This run uses the IHP SG13G2 PDK with a modified .lib file. The gates' delay, capacitance and power values were changed, so the results differ from those of the original IHP SG13G2. The other PDK files (.lef, .gds, wire RC) are unchanged.

<file path="src/rtl/mch_capture_pkg.sv">
// mch_capture_pkg: capture state encoding and default sizing for multi_ch_capture.
package mch_capture_pkg;
    typedef enum logic [1:0] {IDLE, ARMED, CAPTURE, DONE_ST} cap_state_e;
    localparam int DEF_NUM_CH = 2;
    localparam int DEF_DATA_W = 14;
    localparam int DEF_DEPTH  = 8;
endpackage

</file>
<file path="src/rtl/ch_align_fifo.sv">
// ch_align_fifo: per-channel alignment FIFO with show-ahead read, flush and overflow pulse.
module ch_align_fifo
    import mch_capture_pkg::*;
#(
    parameter int DATA_W = DEF_DATA_W,
    parameter int DEPTH  = DEF_DEPTH
) (
    input  logic              clk,
    input  logic              rst,
    input  logic              flush,
    input  logic              push,
    input  logic              pop,
    input  logic [DATA_W-1:0] din,
    output logic [DATA_W-1:0] dout,
    output logic              empty,
    output logic              ovf
);
    localparam int AW = $clog2(DEPTH);
    logic [DATA_W-1:0] mem [DEPTH];
    logic [AW-1:0] wr_ptr_q, wr_ptr_d, rd_ptr_q, rd_ptr_d;
    logic [AW:0] cnt_q, cnt_d;
    logic full, do_push, do_pop;
    always_comb begin
        empty    = cnt_q == '0;
        full     = cnt_q == (AW+1)'(DEPTH);
        do_pop   = pop && !empty;
        // a pop in the same cycle frees the slot, so a push into a full FIFO still lands
        do_push  = push && (!full || do_pop);
        ovf      = push && full && !do_pop && !flush;
        wr_ptr_d = flush ? '0 : wr_ptr_q + AW'(do_push);
        rd_ptr_d = flush ? '0 : rd_ptr_q + AW'(do_pop);
        cnt_d    = flush ? '0 : cnt_q + (AW+1)'(do_push) - (AW+1)'(do_pop);
        dout     = mem[rd_ptr_q];
    end
    always_ff @(posedge clk) begin
        if (rst) begin
            wr_ptr_q <= '0;
            rd_ptr_q <= '0;
            cnt_q    <= '0;
        end else begin
            wr_ptr_q <= wr_ptr_d;
            rd_ptr_q <= rd_ptr_d;
            cnt_q    <= cnt_d;
        end
    end
    always_ff @(posedge clk) begin
        if (do_push && !flush) mem[wr_ptr_q] <= din;
    end
endmodule

</file>
<file path="src/rtl/multi_ch_capture.sv">
// multi_ch_capture: aligns NUM_CH ADC streams into frames and captures CAP_LEN of them after a trigger.
// Optional MCH_DECIM_EN adds DECIM[7:0]: only every (DECIM+1)-th frame is forwarded during capture.
module multi_ch_capture
    import mch_capture_pkg::*;
#(
    parameter int NUM_CH = DEF_NUM_CH,
    parameter int DATA_W = DEF_DATA_W,
    parameter int DEPTH  = DEF_DEPTH
) (
    input  logic                     SYS_CLK,
    input  logic                     RESET,
    input  logic [NUM_CH*DATA_W-1:0] CH_D,
    input  logic [NUM_CH-1:0]        CH_VALID,
    input  logic                     ARM,
    input  logic                     TRIG,
    input  logic [15:0]              CAP_LEN,
`ifdef MCH_DECIM_EN
    input  logic [7:0]               DECIM,
`endif
    output logic [NUM_CH*DATA_W-1:0] OUT_DATA,
    output logic                     OUT_VALID,
    input  logic                     OUT_READY,
    output logic                     BUSY,
    output logic                     DONE,
    output logic [NUM_CH-1:0]        OVF,
    output logic [15:0]              FRAME_CNT
);
    cap_state_e state_q, state_d;
    logic [NUM_CH*DATA_W-1:0] fifo_dout, out_data_q, out_data_d;
    logic [NUM_CH-1:0] empty, ovf_pulse, ovf_q, ovf_d;
    logic [15:0] frame_cnt_q, frame_cnt_d, len;
    logic out_valid_q, out_valid_d;
    logic frame_avail, accept, room, fwd, load, pop, flush;

    for (genvar k = 0; k < NUM_CH; k++) begin : g_ch
        ch_align_fifo #(.DATA_W(DATA_W), .DEPTH(DEPTH)) u_fifo (
            .clk(SYS_CLK), .rst(RESET), .flush(flush), .push(CH_VALID[k]), .pop(pop),
            .din(CH_D[k*DATA_W +: DATA_W]), .dout(fifo_dout[k*DATA_W +: DATA_W]),
            .empty(empty[k]), .ovf(ovf_pulse[k])
        );
    end

`ifdef MCH_DECIM_EN
    logic [7:0] decim_cnt_q, decim_cnt_d;
    always_comb begin
        fwd         = decim_cnt_q == 8'd0;
        decim_cnt_d = (state_q == ARMED && TRIG) ? 8'd0 :
                      (state_q == CAPTURE && pop) ? ((decim_cnt_q == DECIM) ? 8'd0 : decim_cnt_q + 8'd1) :
                      decim_cnt_q;
    end
    always_ff @(posedge SYS_CLK) begin
        if (RESET) decim_cnt_q <= '0;
        else decim_cnt_q <= decim_cnt_d;
    end
`else
    assign fwd = 1'b1;
`endif

    always_comb begin
        len         = (CAP_LEN == 16'd0) ? 16'd1 : CAP_LEN;
        frame_avail = ~|empty;
        accept      = out_valid_q && OUT_READY;
        // frames already delivered plus the one sitting in the output register
        room        = (17'(frame_cnt_q) + 17'(out_valid_q)) < 17'(len);
        load        = state_q == CAPTURE && !ARM && frame_avail && fwd && room && (!out_valid_q || OUT_READY);
        pop         = frame_avail && (state_q != CAPTURE || load || !fwd);
        flush       = ARM && state_q == CAPTURE;
        frame_cnt_d = ARM ? 16'd0 : frame_cnt_q + 16'(accept);
        out_valid_d = !ARM && (load || (out_valid_q && !OUT_READY));
        out_data_d  = load ? fifo_dout : out_data_q;
        ovf_d       = ARM ? '0 : (ovf_q | ovf_pulse);
        state_d     = ARM ? ARMED :
                      (state_q == ARMED && TRIG) ? CAPTURE :
                      (state_q == CAPTURE && frame_cnt_d == len) ? DONE_ST : state_q;
    end

    always_ff @(posedge SYS_CLK) begin
        if (RESET) begin
            state_q     <= IDLE;
            out_data_q  <= '0;
            out_valid_q <= 1'b0;
            frame_cnt_q <= '0;
            ovf_q       <= '0;
        end else begin
            state_q     <= state_d;
            out_data_q  <= out_data_d;
            out_valid_q <= out_valid_d;
            frame_cnt_q <= frame_cnt_d;
            ovf_q       <= ovf_d;
        end
    end

    assign OUT_DATA  = out_data_q;
    assign OUT_VALID = out_valid_q;
    assign FRAME_CNT = frame_cnt_q;
    assign OVF       = ovf_q;
    assign BUSY      = state_q == ARMED || state_q == CAPTURE;
    assign DONE      = state_q == DONE_ST;
endmodule
</file>
<file path="config.mk">
export PLATFORM = ihp-sg13g2
export DESIGN_NAME = multi_ch_capture
export DESIGN_NICKNAME = d
export VERILOG_FILES = /design/src/rtl/mch_capture_pkg.sv /design/src/rtl/ch_align_fifo.sv /design/src/rtl/multi_ch_capture.sv
export SDC_FILE = /design/constraint.sdc
export NUM_CORES = 1
export LEC_CHECK = 0
export ABC_AREA = 1
export BUFFER_PORTS_ARGS = -buffer_cell sg13g2_buf_2
export CAP_MARGIN = 15
export CORE_MARGIN = 18
export CORE_UTILIZATION = 45
export DETAILED_ROUTE_END_ITERATION = 16
export LIB_FILES = /design/modified/sg13g2_stdcell_typ_1p20V_25C.lib
export RECOVER_POWER = 50
export SETUP_SLACK_MARGIN = 0.4
export SLEW_MARGIN = 40
export SYNTH_ARGS = -nofsm -noshare
export SYNTH_HDL_FRONTEND = slang
export SYNTH_SLANG_ARGS = --single-unit
</file>
<file path="constraint.sdc">
create_clock -name SYS_CLK -period 2.53 [get_ports SYS_CLK]
set_input_delay 0.3795 -clock SYS_CLK [delete_from_list [all_inputs] [get_ports SYS_CLK]]
set_output_delay 0.3795 -clock SYS_CLK [all_outputs]
set_load 0.01 [all_outputs]
</file>
<file path="ihp-sg13g2_excerpts/config.mk">
# Excerpt of ihp-sg13g2/config.mk
# The design's config.mk overrides what is set with ?=.
export DONT_USE_CELLS += \
sg13g2_lgcp_1 \
sg13g2_sighold \
sg13g2_slgcp_1 \
sg13g2_dfrbp_2
export IO_PLACER_V ?= Metal2
export IO_PLACER_H ?= Metal3
export CORE_MARGIN ?= 17.5
export PLACE_DENSITY ?= 0.65
export MIN_ROUTING_LAYER    ?= Metal2
export MAX_ROUTING_LAYER    ?= Metal5
</file>
<file path="ihp-sg13g2_excerpts/tech.lef">
# Excerpt of ihp-sg13g2/lef/sg13g2_tech.lef
LAYER Metal1
  TYPE ROUTING ;
  DIRECTION HORIZONTAL ;
  PITCH 0.42 ;
  WIDTH 0.16 ;
END Metal1
LAYER Metal2
  TYPE ROUTING ;
  DIRECTION VERTICAL ;
  PITCH 0.48 ;
  WIDTH 0.20 ;
END Metal2
LAYER Metal3
  TYPE ROUTING ;
  DIRECTION HORIZONTAL ;
  PITCH 0.42 ;
  WIDTH 0.20 ;
END Metal3
LAYER Metal4
  TYPE ROUTING ;
  DIRECTION VERTICAL ;
  PITCH 0.48 ;
  WIDTH 0.20 ;
END Metal4
LAYER Metal5
  TYPE ROUTING ;
  DIRECTION HORIZONTAL ;
  PITCH 0.42 ;
  WIDTH 0.20 ;
END Metal5
# Excerpt of ihp-sg13g2/lef/sg13g2_stdcell.lef
SITE CoreSite
  CLASS CORE ;
  SIZE 0.48 BY 3.78 ;
END CoreSite
</file>
<file path="ihp-sg13g2_excerpts/setRC.tcl">
# Excerpt of ihp-sg13g2/setRC.tcl
# kohm/um and pF/um, for estimates until the routed wires are extracted.
set_layer_rc -layer Metal2 -resistance 2.53519E-03 -capacitance 1.69121E-04
set_layer_rc -layer Metal3 -resistance 1.54329E-03 -capacitance 1.82832E-04
set_layer_rc -layer Metal4 -resistance 6.31424E-04 -capacitance 1.66454E-04
set_layer_rc -layer Metal5 -resistance 6.84051E-04 -capacitance 8.57431E-05
set_wire_rc -signal -resistance 2.07259E-03 -capacitance 1.73072E-04
set_wire_rc -clock -resistance 2.48603E-03 -capacitance 1.44812E-04
</file>
<file path="ihp-sg13g2_excerpts/modified/cells.lib">
/* modified .lib (not the original values) */
/* An excerpt, not the whole library; the values are the modified ones that the flow read. It holds,
   for a selection of cell families, the type with the most total area after synthesis of the first
   run. It also covers part of the worst setup path after layout of the first run. Delay tables are
   given for some arcs of that path, cut to the rows and columns near its slews and loads. Where
   several tables fit an arc's edges, the slowest sets its delay; tables that set no delay on this
   path are left out. Further tables are examples, with their first few index points only.
   Everything else is left out. */
/* /design/modified/sg13g2_stdcell_typ_1p20V_25C.lib (modified) */
library (sg13g2_stdcell_typ_1p20V_25C) {
  delay_model : table_lookup;
  capacitive_load_unit (1,pf);
  leakage_power_unit : "1pW";
  time_unit : "1ns";
  voltage_unit : "1V";
  nom_voltage : 1.2;
  power_lut_template (POWER_7x7ds1) {
    variable_1 : input_transition_time;
    variable_2 : total_output_net_capacitance;
  }
  lu_table_template (TIMING_DELAY_7x7ds1) {
    variable_1 : input_net_transition;
    variable_2 : total_output_net_capacitance;
  }
  power_lut_template (passive_POWER_7x1ds1) {
    variable_1 : input_transition_time;
  }
  cell (sg13g2_a21oi_1) {
    area : 9.072;
    cell_leakage_power : 139.662;
    pin (Y) {
      direction : "output";
      function : "!((A1*A2)+B1)";
      timing () {
        related_pin : "A1";
        timing_sense : negative_unate;
        timing_type : combinational;
        cell_rise (TIMING_DELAY_7x7ds1) {
          index_1 ("0.0186, 0.0966, 0.174");
          index_2 ("0.001, 0.0234");
          values ( \
            "0.0445647, 0.169768", \
            "0.0690154, 0.200604", \
            "0.0823998, 0.226529" \
          );
        }
      }
    }
    pin (A1) {
      direction : "input";
      capacitance : 0.00298378;
    }
    pin (A2) {
      direction : "input";
      capacitance : 0.003019;
    }
    pin (B1) {
      direction : "input";
      capacitance : 0.00284951;
    }
  }
  cell (sg13g2_and2_1) {
    area : 9.072;
    cell_leakage_power : 125.225;
    pin (X) {
      direction : "output";
      function : "(A*B)";
      timing () {
        related_pin : "A";
        timing_sense : positive_unate;
        timing_type : combinational;
        cell_rise (TIMING_DELAY_7x7ds1) {
          index_1 ("0.0186, 0.0966");
          index_2 ("0.001, 0.0234, 0.039");
          values ( \
            "0.0590048, 0.120223, 0.159119", \
            "0.0876536, 0.149738, 0.188566" \
          );
        }
      }
    }
    pin (A) {
      direction : "input";
      capacitance : 0.00221203;
    }
    pin (B) {
      direction : "input";
      capacitance : 0.00220642;
    }
  }
  cell (sg13g2_buf_1) {
    area : 7.2576;
    cell_leakage_power : 78.3251;
    pin (X) {
      direction : "output";
      function : "A";
      timing () {
        related_pin : "A";
        timing_sense : positive_unate;
        timing_type : combinational;
        cell_rise (TIMING_DELAY_7x7ds1) {
          index_1 ("0.174, 0.3294");
          index_2 ("0.0234, 0.039, 0.0648, 0.108");
          values ( \
            "0.0939284, 0.117889, 0.157453, 0.223549", \
            "0.111487, 0.135402, 0.174788, 0.240806" \
          );
        }
      }
    }
    pin (A) {
      direction : "input";
      capacitance : 0.00165227;
    }
  }
  cell (sg13g2_dfrbpq_1) {
    area : 48.9888;
    cell_leakage_power : 490.095;
    pin (Q) {
      direction : "output";
      function : "IQ";
      timing () {
        related_pin : "CLK";
        timing_sense : non_unate;
        timing_type : rising_edge;
        cell_rise (TIMING_DELAY_7x7ds1) {
          index_1 ("0.0186, 0.0966");
          index_2 ("0.001, 0.0234, 0.039");
          values ( \
            "0.146933, 0.208263, 0.24898", \
            "0.18225, 0.24412, 0.284946" \
          );
        }
      }
    }
    pin (CLK) {
      direction : "input";
      capacitance : 0.00249271;
      internal_power () {
        rise_power (passive_POWER_7x1ds1) {
          index_1 ("0.0186, 0.0966, 0.174");
          values ( \
            "0.00784323, 0.00756895, 0.0075877" \
          );
        }
      }
    }
    pin (D) {
      direction : "input";
      capacitance : 0.00127766;
    }
    pin (RESET_B) {
      direction : "input";
      capacitance : 0.00457799;
    }
    ff (IQ,IQN) {
      clear : "RESET_B'";
      clocked_on : "CLK";
      next_state : "D";
    }
  }
  cell (sg13g2_inv_1) {
    area : 5.4432;
    cell_leakage_power : 71.8236;
    pin (Y) {
      direction : "output";
      function : "!(A)";
      timing () {
        related_pin : "A";
        timing_sense : negative_unate;
        timing_type : combinational;
        cell_fall (TIMING_DELAY_7x7ds1) {
          index_1 ("0.0186, 0.0966, 0.174");
          index_2 ("0.001, 0.0234");
          values ( \
            "0.0182931, 0.0663763", \
            "0.0365095, 0.108422", \
            "0.0463743, 0.139743" \
          );
        }
      }
    }
    pin (A) {
      direction : "input";
      capacitance : 0.00286745;
    }
  }
  cell (sg13g2_nand2_1) {
    area : 7.2576;
    cell_leakage_power : 99.1196;
    pin (Y) {
      direction : "output";
      function : "!(A*B)";
      internal_power () {
        related_pin : "B";
        rise_power (POWER_7x7ds1) {
          index_1 ("0.0186, 0.0966");
          index_2 ("0.001, 0.0234");
          values ( \
            "0.00187979, 0.00202197", \
            "0.00173278, 0.00189078" \
          );
        }
      }
    }
    pin (A) {
      direction : "input";
      capacitance : 0.00207787;
    }
    pin (B) {
      direction : "input";
      capacitance : 0.00214425;
    }
  }
  cell (sg13g2_nand2_2) {
    area : 10.8864;
    pin (Y) {
      direction : "output";
      function : "!(A*B)";
      timing () {
        related_pin : "A";
        timing_sense : negative_unate;
        timing_type : combinational;
        cell_fall (TIMING_DELAY_7x7ds1) {
          index_1 ("0.0186, 0.0966, 0.174, 0.3294");
          index_2 ("0.001, 0.0468");
          values ( \
            "0.0149899, 0.069383", \
            "0.0262787, 0.0917379", \
            "0.0326481, 0.111155", \
            "0.0412212, 0.141705" \
          );
        }
      }
    }
    pin (A) {
      direction : "input";
      capacitance : 0.00402597;
    }
    pin (B) {
      direction : "input";
      capacitance : 0.00411345;
    }
  }
  cell (sg13g2_nor2_1) {
    area : 7.2576;
    cell_leakage_power : 86.2404;
    pin (Y) {
      direction : "output";
      function : "!(A+B)";
      timing () {
        related_pin : "B";
        timing_sense : negative_unate;
        timing_type : combinational;
        cell_rise (TIMING_DELAY_7x7ds1) {
          index_1 ("0.0186, 0.0966, 0.174");
          index_2 ("0.001, 0.0234");
          values ( \
            "0.0326082, 0.154453", \
            "0.0536528, 0.186933", \
            "0.0650203, 0.217533" \
          );
        }
      }
    }
    pin (A) {
      direction : "input";
      capacitance : 0.00258458;
    }
    pin (B) {
      direction : "input";
      capacitance : 0.0024812;
    }
  }
  cell (sg13g2_o21ai_1) {
    area : 9.072;
    cell_leakage_power : 120.308;
    pin (Y) {
      direction : "output";
      function : "!((A1+A2)*B1)";
      timing () {
        related_pin : "B1";
        timing_sense : negative_unate;
        timing_type : combinational;
        when : "(!A1 * A2)";
        cell_rise (TIMING_DELAY_7x7ds1) {
          index_1 ("0.0186, 0.0966");
          index_2 ("0.001, 0.0234");
          values ( \
            "0.013892, 0.0550474", \
            "0.0264958, 0.0780457" \
          );
        }
      }
      internal_power () {
        related_pin : "B1";
        rise_power (POWER_7x7ds1) {
          index_1 ("0.0186, 0.0966, 0.174");
          index_2 ("0.001, 0.0234");
          values ( \
            "0.00182971, 0.00238457", \
            "0.00166401, 0.00212956", \
            "0.00182421, 0.00197327" \
          );
        }
      }
    }
    pin (A1) {
      direction : "input";
      capacitance : 0.00256238;
    }
    pin (A2) {
      direction : "input";
      capacitance : 0.00253886;
    }
    pin (B1) {
      direction : "input";
      capacitance : 0.00243932;
    }
  }
  cell (sg13g2_tiehi) {
    area : 7.2576;
    cell_leakage_power : 64.4534;
    pin (L_HI) {
      direction : "output";
      function : "1";
    }
  }
  cell (sg13g2_xnor2_1) {
    area : 14.5152;
    cell_leakage_power : 227.877;
    pin (Y) {
      direction : "output";
      function : "!(A^B)";
      timing () {
        related_pin : "A";
        timing_sense : non_unate;
        timing_type : combinational;
        cell_rise (TIMING_DELAY_7x7ds1) {
          index_1 ("0.0186, 0.0966, 0.174");
          index_2 ("0.001, 0.0234");
          values ( \
            "0.0473246, 0.162181", \
            "0.0712859, 0.190167", \
            "0.0861711, 0.214339" \
          );
        }
      }
    }
    pin (A) {
      direction : "input";
      capacitance : 0.0053407;
    }
    pin (B) {
      direction : "input";
      capacitance : 0.00483389;
    }
  }
}
</file>
Results with the modified .lib:
* Use of the excerpt's cells after synthesis of the first run *
cells by type
  cell              count  area of all instances (um^2)
  dfrbpq_1          293    14353.7
  nand2_1           744    5399.7
  o21ai_1           145    1315.4
  nand2_2           109    1186.6
  inv_1             211    1148.5
  buf_1             100    725.8
  xnor2_1           19     275.8
  nor2_1            14     101.6
  a21oi_1           2      18.1
  and2_1            1      9.1
  tiehi             1      7.3
  other types (16)  415    4276.5
  all cells         2054   28818.1

* Cell delays on the worst setup path of the routed design of the first run *
Extracted parasitics: loads include the wires, and delays are computed at the effective capacitance, not at the whole load.

launch
  path kind = flip-flop to flip-flop
  launch clock arrival = 0.1430 ns

arc by arc
  cell           arc     transitions  input wire delay (ns)  slew at the input (ns)  output load (pF)  cell delay (ns)
  dfrbpq_1       CLK->Q  rise->rise   0.0000                 0.0147                  0.0191            0.1944
  nand4_1        C->Y    rise->fall   0.0003                 0.0799                  0.0135            0.1084
  nor2_1         B->Y    fall->rise   0.0002                 0.0977                  0.0055            0.0808
  nand2_1        A->Y    rise->fall   0.0000                 0.0691                  0.0165            0.0636
  nor2_1         B->Y    fall->rise   0.0004                 0.0590                  0.0158            0.1278
  nand3_1        A->Y    rise->fall   0.0001                 0.1356                  0.0096            0.0746
  inv_1          A->Y    fall->rise   0.0000                 0.0620                  0.0122            0.0641
  nand4_1        A->Y    rise->fall   0.0001                 0.0579                  0.0079            0.0685
  nand2_1        B->Y    fall->rise   0.0000                 0.0667                  0.0066            0.0330
  nand2_1        A->Y    rise->fall   0.0000                 0.0256                  0.0038            0.0239
  o21ai_1        B1->Y   fall->rise   0.0000                 0.0186                  0.0035            0.0184
  inv_1          A->Y    rise->fall   0.0000                 0.0377                  0.0036            0.0289
  (+4 left out)  --      --           --                     --                      --                --
  nand2_1        A->Y    fall->rise   0.0000                 0.0145                  0.0045            0.0170
  nand2_1        A->Y    rise->fall   0.0001                 0.0165                  0.0277            0.0755
  nand2_1        A->Y    fall->rise   0.0004                 0.0880                  0.0229            0.0662
  nand2_1        A->Y    rise->fall   0.0003                 0.0586                  0.0054            0.0336
  nand4_1        A->Y    fall->rise   0.0001                 0.0259                  0.0110            0.0317
  nand2_1        A->Y    rise->fall   0.0001                 0.0385                  0.0248            0.0755
  inv_4          A->Y    fall->rise   0.0004                 0.0798                  0.0082            0.0322
  nand3_1        A->Y    rise->fall   0.0000                 0.0247                  0.0520            0.1904
  nor2b_2        A->Y    fall->rise   0.0011                 0.2365                  0.0345            0.1902
  buf_1          A->X    rise->rise   0.0011                 0.1758                  0.0468            0.1293
  nand2_2        A->Y    rise->fall   0.0014                 0.1078                  0.0042            0.0319
  nand2_1        A->Y    fall->rise   0.0000                 0.0221                  0.0045            0.0182

at the end point
  arrival time = 2.0012 ns
  data required time = 2.5620 ns
  slack = 0.5608 ns

Results with the modified .lib:
==> flow_summary.json, run 1 <==
{
  "n_fill_cell": 3738,
  "drt-initial-drc-count": 704,
  "rsz0062_at_grt": "no",
  "gr-total-overflow": 0,
  "start_util": 0.458,
  "status": "completed",
  "cts_max_level": 3,
  "reg2regPathDepth": 27,
  "clockRootBuffer": "buf_8",
  "setup_viol": 0,
  "cp_common_cell": "nand2_1",
  "layout.nets": 2528,
  "drt.antenna.violating_nets": 0,
  "yosys_register_bits": 293,
  "criticalPathCategory": "reg2reg",
  "wirelength_um": 56700,
  "peakVddDrop_mv": 16.9,
  "start_kind": "register",
  "synth_top_area_frac": 0.498,
  "grt_usage": 0.0888,
  "die_w_um": 289,
  "hold_violations": 0,
  "grt_pass1_wl_um": 90000,
  "fmax_ghz": 0.508,
  "power.density_nw_per_um2": 348,
  "layout_commonest_cell": "nand2_1",
  "worst_pin_slew_ps": 320,
  "slowest_stage": "dfrbpq_1",
  "place_inst": 2429,
  "antenna_found_initial": 0,
  "critPathMaxFanout": 8,
  "synth_cell_types": 27,
  "postCtsHoldBufs": 0,
  "cts_tree": "built",
  "routedWlPerCell_um": 22.9,
  "post-route-min-period_ps": 1970,
  "layout_common_cells": "nand2_1 (755), dfrbpq_1 (293), tiehi (293), nand3_1 (288), inv_1 (213)",
  "r2r_slack_ps": 560,
  "r2r_end": "g_ch[1].u_fifo.mem[1][7]",
  "hold_end": "g_ch[1].u_fifo.mem[2][3]",
  "synth_warnings": 1,
  "yosysTopAreaCell": "dfrbpq_1",
  "instances_no_fill": 2479,
  "taps": 0,
  "fin_util": 0.526,
  "port_buffers": 99,
  "diodes": 0,
  "p_leak_nw": 2160,
  "cp.required_ps": 2560,
  "drt_first_pass_iters": 5,
  "min-delay-start": "g_ch[1].u_fifo.mem[2][3]",
  "finalCritPeriodShare": 0.778,
  "syn_area_um2": 28800,
  "synth_area_per_cell_um2": 14.0,
  "finalSetupTns_ps": 0,
  "die_h_um": 289,
  "clk_path_buf_depth": 3,
  "regArea_um2": 14400,
  "hold_class": "reg2reg",
  "fin_hold_ws_ps": 221,
  "design.portCount": 100,
  "cp.arrival_ps": 2000,
  "syn2layout_area_growth_pct": 15.0,
  "rr_startpoint": "FRAME_CNT[1]",
  "cts_made_buffers": 46,
  "viasPerCell": 5.34,
  "place_congestion": 0.521,
  "grt_start_max_net_pins": 9,
  "cts_resized": 0,
  "clkLatencyLatePin_ps": 140,
  "dieArea_um2": 83600,
  "vias": 13200,
  "drive_gt1_frac": 0.0843,
  "netlist_instances": 2054,
  "clk_pin_slew_ps": 10,
  "cts_sinks": 293,
  "post-cts-setup-buffers": 0,
  "drv_fanout": 0,
  "netlist_top_cells_area": "dfrbpq_1 (50%), nand2_1 (19%), nand3_1 (9.1%), o21ai_1 (4.6%), nand2_2 (4.1%)",
  "grt_pass1_vias": 13700,
  "maxCapViolCount": 0,
  "cp-end-kind": "register",
  "multi_input_area_um2": 11600,
  "crit_path_max_incr_delay_ps": 190,
  "hold-path-cell-count": 2,
  "core_um2": 63000,
  "drc": 0,
  "finClkSkew_ps": 5.74,
  "rows": 66,
  "hpwl_um": 44400,
  "timing.slew.headroom": 0.872,
  "seq_area_frac_synth": 0.498,
  "maxSlewViolCount": 0
}
## synthesized netlist by cell type, drive strengths merged
library cell	instances
buf	144
nor3	1
inv	218
and2	1
dfrbpq	293
xnor2	19
nand4	14
a21o	1
nor2	22
nand2b	40
xor2	1
nand3b	5
nand2	853
o21ai	145
nor2b	2
nor4	4
tiehi	1
nand3	288
a21oi	2
## how the worst max path moves through the flow
stage                       from                        end  slack (ps)
floorplan             CAP_LEN[8]  g_ch[1].u_fifo.mem[1][10]        1180
global placement     CAP_LEN[15]   g_ch[1].u_fifo.mem[1][7]         750
global route        FRAME_CNT[1]  g_ch[1].u_fifo.mem[1][11]         300
detailed placement   CAP_LEN[15]   g_ch[1].u_fifo.mem[1][7]         720
CTS                 FRAME_CNT[1]  g_ch[1].u_fifo.mem[1][11]         760
finish              FRAME_CNT[1]   g_ch[1].u_fifo.mem[1][7]         560
## metal layers
metal | track usage | wire (µm) | up-vias
Metal3 | 0.156 | 27400 | 199
Metal5 | 0 | 0 | -
Metal1 | - | - | 7176
Metal2 | 0.203 | 28200 | 5863
Metal4 | 0.00118 | 1150 | 0
## critical path: cells and delay by family (launching register included)
kind                   cells  cell delay (ps)
AND/OR/NAND/NOR           22             1380
buffers and inverters      4              250
AO/OA/AOI/OAI              1               20
flip-flops                 1              190
## kinds of logic (layout without fill, tap and decap cells)
family	Yosys count	after routing	synth area share
buffers and inverters	362	495	0.0960
and+or+nand+nor	1230	1230	0.349
AOI/OAI and AO/OA	148	148	0.0467
DFF	293	293	0.498
other	1	293	0.000252
xor gates and xnor gates	20	20	0.0101
## registers in the layout (all words and copies together) (netlist names)
signal	count
FRAME_CNT	16
OUT_DATA	28
OUT_VALID	1
OVF	2
g_ch.u_fifo.cnt_q	8
g_ch.u_fifo.mem	224
g_ch.u_fifo.rd_ptr_q	6
g_ch.u_fifo.wr_ptr_q	6
state_q	2
## power by group
| group | switching [mW] | total [mW] | internal [mW] |
|---|---|---|---|
| Clock | 1.21 | 3.37 | 2.15 |
| Sequential | 0.335 | 5.90 | 5.57 |
| Combinational | 1.33 | 2.25 | 0.918 |
## area by class of cell
| type | instances | area share |
|---|---|---|
| timing repair buffer | 227 | 0.0524 |
| multi-input combinational | 1398 | 0.351 |
| tie | 293 | 0.0642 |
| sequential | 293 | 0.433 |
| inverter | 218 | 0.0369 |
| clock buffer | 50 | 0.0619 |
## per-stage QoR
stage	power [mW]	instance area, µm²	setup WS [ps]
2_1_floorplan	7.49	30900	1180
3_5_place_dp	8.15	31200	722
6_report	11.5	33100	561
3_3_place_gp	8.07	31200	748
5_1_grt	12.2	33100	297
4_1_cts	11.6	33300	764
No activity file was read; power rests on OpenSTA's default activity.
==> run 2, diff against run 1 <==
--- a/config.mk
+++ b/config.mk
@@ -5,7 +5,7 @@
 export SDC_FILE = /design/constraint.sdc
 export NUM_CORES = 1
 export LEC_CHECK = 0
-export ABC_AREA = 1
+export ABC_AREA = 0
 export BUFFER_PORTS_ARGS = -buffer_cell sg13g2_buf_2
 export CAP_MARGIN = 15
 export CORE_MARGIN = 18
==> constraint.sdc (replaced) <==
create_clock -name SYS_CLK -period 2 [get_ports SYS_CLK]
set_input_delay 0.3 -clock SYS_CLK [delete_from_list [all_inputs] [get_ports SYS_CLK]]
set_output_delay 0.3 -clock SYS_CLK [all_outputs]
set_load 0.01 [all_outputs]
Results with the modified .lib:
==> run 2 against run 1 <==
Against the previous run: sequential share of layout area fell by 0.21 points; via count fell by 20%; sequential power is 18% higher; synthesized cell count is 37% lower; setup slack lost 260 ps; clock skew fell by 0.96 ps; synthesized area down 4.2%; cell area grew 0.51%; sequential cell count is the same; critical endpoint is now g_ch[1].u_fifo.mem[2][2]; largest cell class unchanged; critical path type unchanged; utilization is 2.2 points higher; highest routed layer unchanged.
==> flow_summary.json, run 2 <==
{
  "status": "completed",
  "power.density_nw_per_um2": 380,
  "clk_pin_slew_ps": 10,
  "regArea_um2": 14400,
  "hpwl_um": 37700,
  "fin_hold_ws_ps": 272,
  "largest_register": "g_ch.u_fifo.mem",
  "viasPerCell": 5.94,
  "layout_common_cells": "tiehi (293), dfrbpq_1 (291), mux2_1 (265), buf_1 (176), nor2_1 (119)",
  "setup_viol": 0,
  "yosys_register_bits": 293,
  "cts_sinks": 293,
  "taps": 0,
  "drc": 0,
  "design.portCount": 100,
  "die_w_um": 284,
  "antenna_found_initial": 0,
  "clk_path_buf_depth": 3,
  "drt_first_pass_iters": 5,
  "rows": 65,
  "top_layer": "Metal4",
  "vias": 10500,
  "metal2_length_um": 26600,
  "fmax_ghz": 0.587,
  "synth_cell_types": 34,
  "multi_input_area_um2": 11800,
  "syn2layout_area_growth_pct": 20.6,
  "post-route-min-period_ps": 1700,
  "grt_pass1_vias": 11000,
  "core_um2": 60700,
  "rsz0062_at_grt": "yes",
  "grt_pass1_wl_um": 77500,
  "synth_area_per_cell_um2": 21.3,
  "postCtsHoldBufs": 0,
  "layout_commonest_cell": "tiehi",
  "power_switching_mw": 2.57,
  "path_delay_family": "buffers and inverters",
  "maxSlewViolCount": 0,
  "finClkSkew_ps": 4.78,
  "port_buffers": 99,
  "finalCritPeriodShare": 0.852,
  "synth_flop_cell": "dfrbpq_1",
  "hold_class": "reg2reg",
  "peakVddDrop_mv": 8.88,
  "cp.arrival_ps": 1730,
  "maxCapViolCount": 0,
  "synth_warnings": 1,
  "dieArea_um2": 80500,
  "p_clk_frac": 0.335,
  "path_buf_inv": 9,
  "worst_pin_slew_ps": 290,
  "drv_fanout": 0,
  "cts_tree": "built",
  "largest_reg_flops": 224,
  "routedWlPerCell_um": 29.0,
  "synthTopCellsByCount": "dfrbpq_1 (293), mux2_1 (265), buf_1 (125)",
  "clockRootBuffer": "buf_8",
  "dpl_worst_slack_ps": -11.4,
  "stdcell_area_um2": 33300,
  "start_kind": "register",
  "power.internal_mw": 10.1,
  "pwr-share-seq": 0.548,
  "timing.slew.headroom": 0.884,
  "start_util": 0.455,
  "switching_share": 0.203,
  "wl_metal3_um": 23800,
  "criticalPathCategory": "reg2reg",
  "yosysMostFrequentCell": "dfrbpq_1",
  "cp_common_cell": "buf_1",
  "cp-end-kind": "register",
  "die_h_um": 284,
  "layout.nets": 1823,
  "grt_start_max_net_pins": 9,
  "place_congestion": 0.477,
  "crit_path_max_incr_delay_ps": 210,
  "critPathMaxFanout": 6,
  "grt_usage": 0.0816,
  "drt.antenna.violating_nets": 0,
  "drt-initial-drc-count": 536,
  "cp.required_ps": 2030,
  "syn_area_um2": 27600,
  "instances_no_fill": 1774,
  "hold_violations": 0,
  "p_leak_nw": 2060,
  "crit_chain": "nand4_1 -> buf_1 -> buf_1 -> nor4_1 -> xor2_1 -> buf_1 -> a221oi_1 -> buf_2 -> nand3_1 -> a21oi_1 -> o21ai_1 -> buf_1 -> buf_1 -> buf_1 -> a21oi_2 -> buf_8 -> buf_4 -> mux2_1",
  "yosysTopAreaCell": "dfrbpq_1",
  "clkLatencyLatePin_ps": 140,
  "diodes": 0,
  "slowest_stage": "dfrbpq_1",
  "seq_area_frac_synth": 0.520,
  "cts_made_buffers": 46,
  "place_inst": 1649,
  "wirelength_um": 51400,
  "finalSetupTns_ps": 0,
  "placed_cell_area_um2": 30200,
  "p_comb_frac": 0.117,
  "cts_max_level": 3,
  "metal4_length_um": 981,
  "drive_gt1_frac": 0.109,
  "n_fill_cell": 3231,
  "netlist_instances": 1296,
  "synth_top_area_frac": 0.520,
  "gr-total-overflow": 0,
  "setup_slack_ps": 297,
  "netlist_top_cells_area": "dfrbpq_1 (52%), mux2_1 (17%), mux4_1 (7.7%), buf_1 (3.3%), nor2_1 (3.2%)"
}
[run 2: changes by cell type in the layout (fill, tap and decap cells not counted), moves of 34 or more]
cell     previous run  this run
nand2_1           755        28
mux2_1              0       265
nand3_1           288        33
inv_1             213        27
o21ai_1           145        19
nor2_1             16       119
nand2_2            98         0
mux4_1              0        56
nor3_1              1        51
a21oi_1             2        40
buf_2              48        82
[run 2: what timing repair did]
item,4_1_cts,5_1_grt
setup endpoints to repair,275,263
cloned,0,0
pin swaps,21,15
hold endpoints to repair,0,0
setup buffers,43,32
resized for setup,26,104
[run 2: power by group through the flow]
stage / registers (mW) / logic, mW / clock network, mW
2_1_floorplan: 6.78 / 1.18 / 0
3_3_place_gp: 6.95 / 1.41 / 0
3_5_place_dp: 6.96 / 1.42 / 0
4_1_cts: 6.94 / 1.45 / 4.29
5_1_grt: 7.02 / 1.65 / 4.51
6_report: 6.94 / 1.48 / 4.24
[run 2: final cells by class]
cell class	instances	area share
tie	293	0.0639
multi-input combinational	819	0.356
sequential	293	0.431
clock buffer	50	0.0616
timing repair buffer	292	0.0833
inverter	27	0.00441
[run 2: cells by family (layout without fill, tap and decap cells)]
logic type	Yosys count	count (layout)	share of synthesized area
flops	293	293	0.520
xor+xnor	30	30	0.0158
compound gates	112	112	0.0457
other cells	1	293	0.000263
simple gates	356	356	0.114
buf+inv	183	369	0.0528
mux	321	321	0.251
[run 2: per-stage QoR]
step | utilization | total power [mW]
global placement | 0.497 | 8.35
finish | 0.548 | 12.7
CTS | 0.538 | 12.7
floorplan | - | 7.96
global route | 0.548 | 13.2
detailed placement | 0.497 | 8.39
[run 2: final timing paths]
check / slack [ps] / cells past startpoint / to / start
worst min-delay path: 270 / 2 / OUT_DATA[2] / OUT_DATA[2]
worst max register to register: 300 / 18 / g_ch[1].u_fifo.mem[2][2] / FRAME_CNT[0]
worst max-delay path: 300 / 18 / g_ch[1].u_fifo.mem[2][2] / FRAME_CNT[0]
worst min register to register: 270 / 2 / OUT_DATA[2] / OUT_DATA[2]
[run 2: tightest hold or removal path, stage by stage (launching register included)]
cell and delay [ps]:
dfrbpq_1 150, nor2_1 50, nor3_1 30
[run 2: metal layers]
layer	vias up	global-route usage
Metal3	186	0.138
Metal5	-	0
Metal1	5544	-
Metal4	0	0.000322
Metal2	4807	0.194
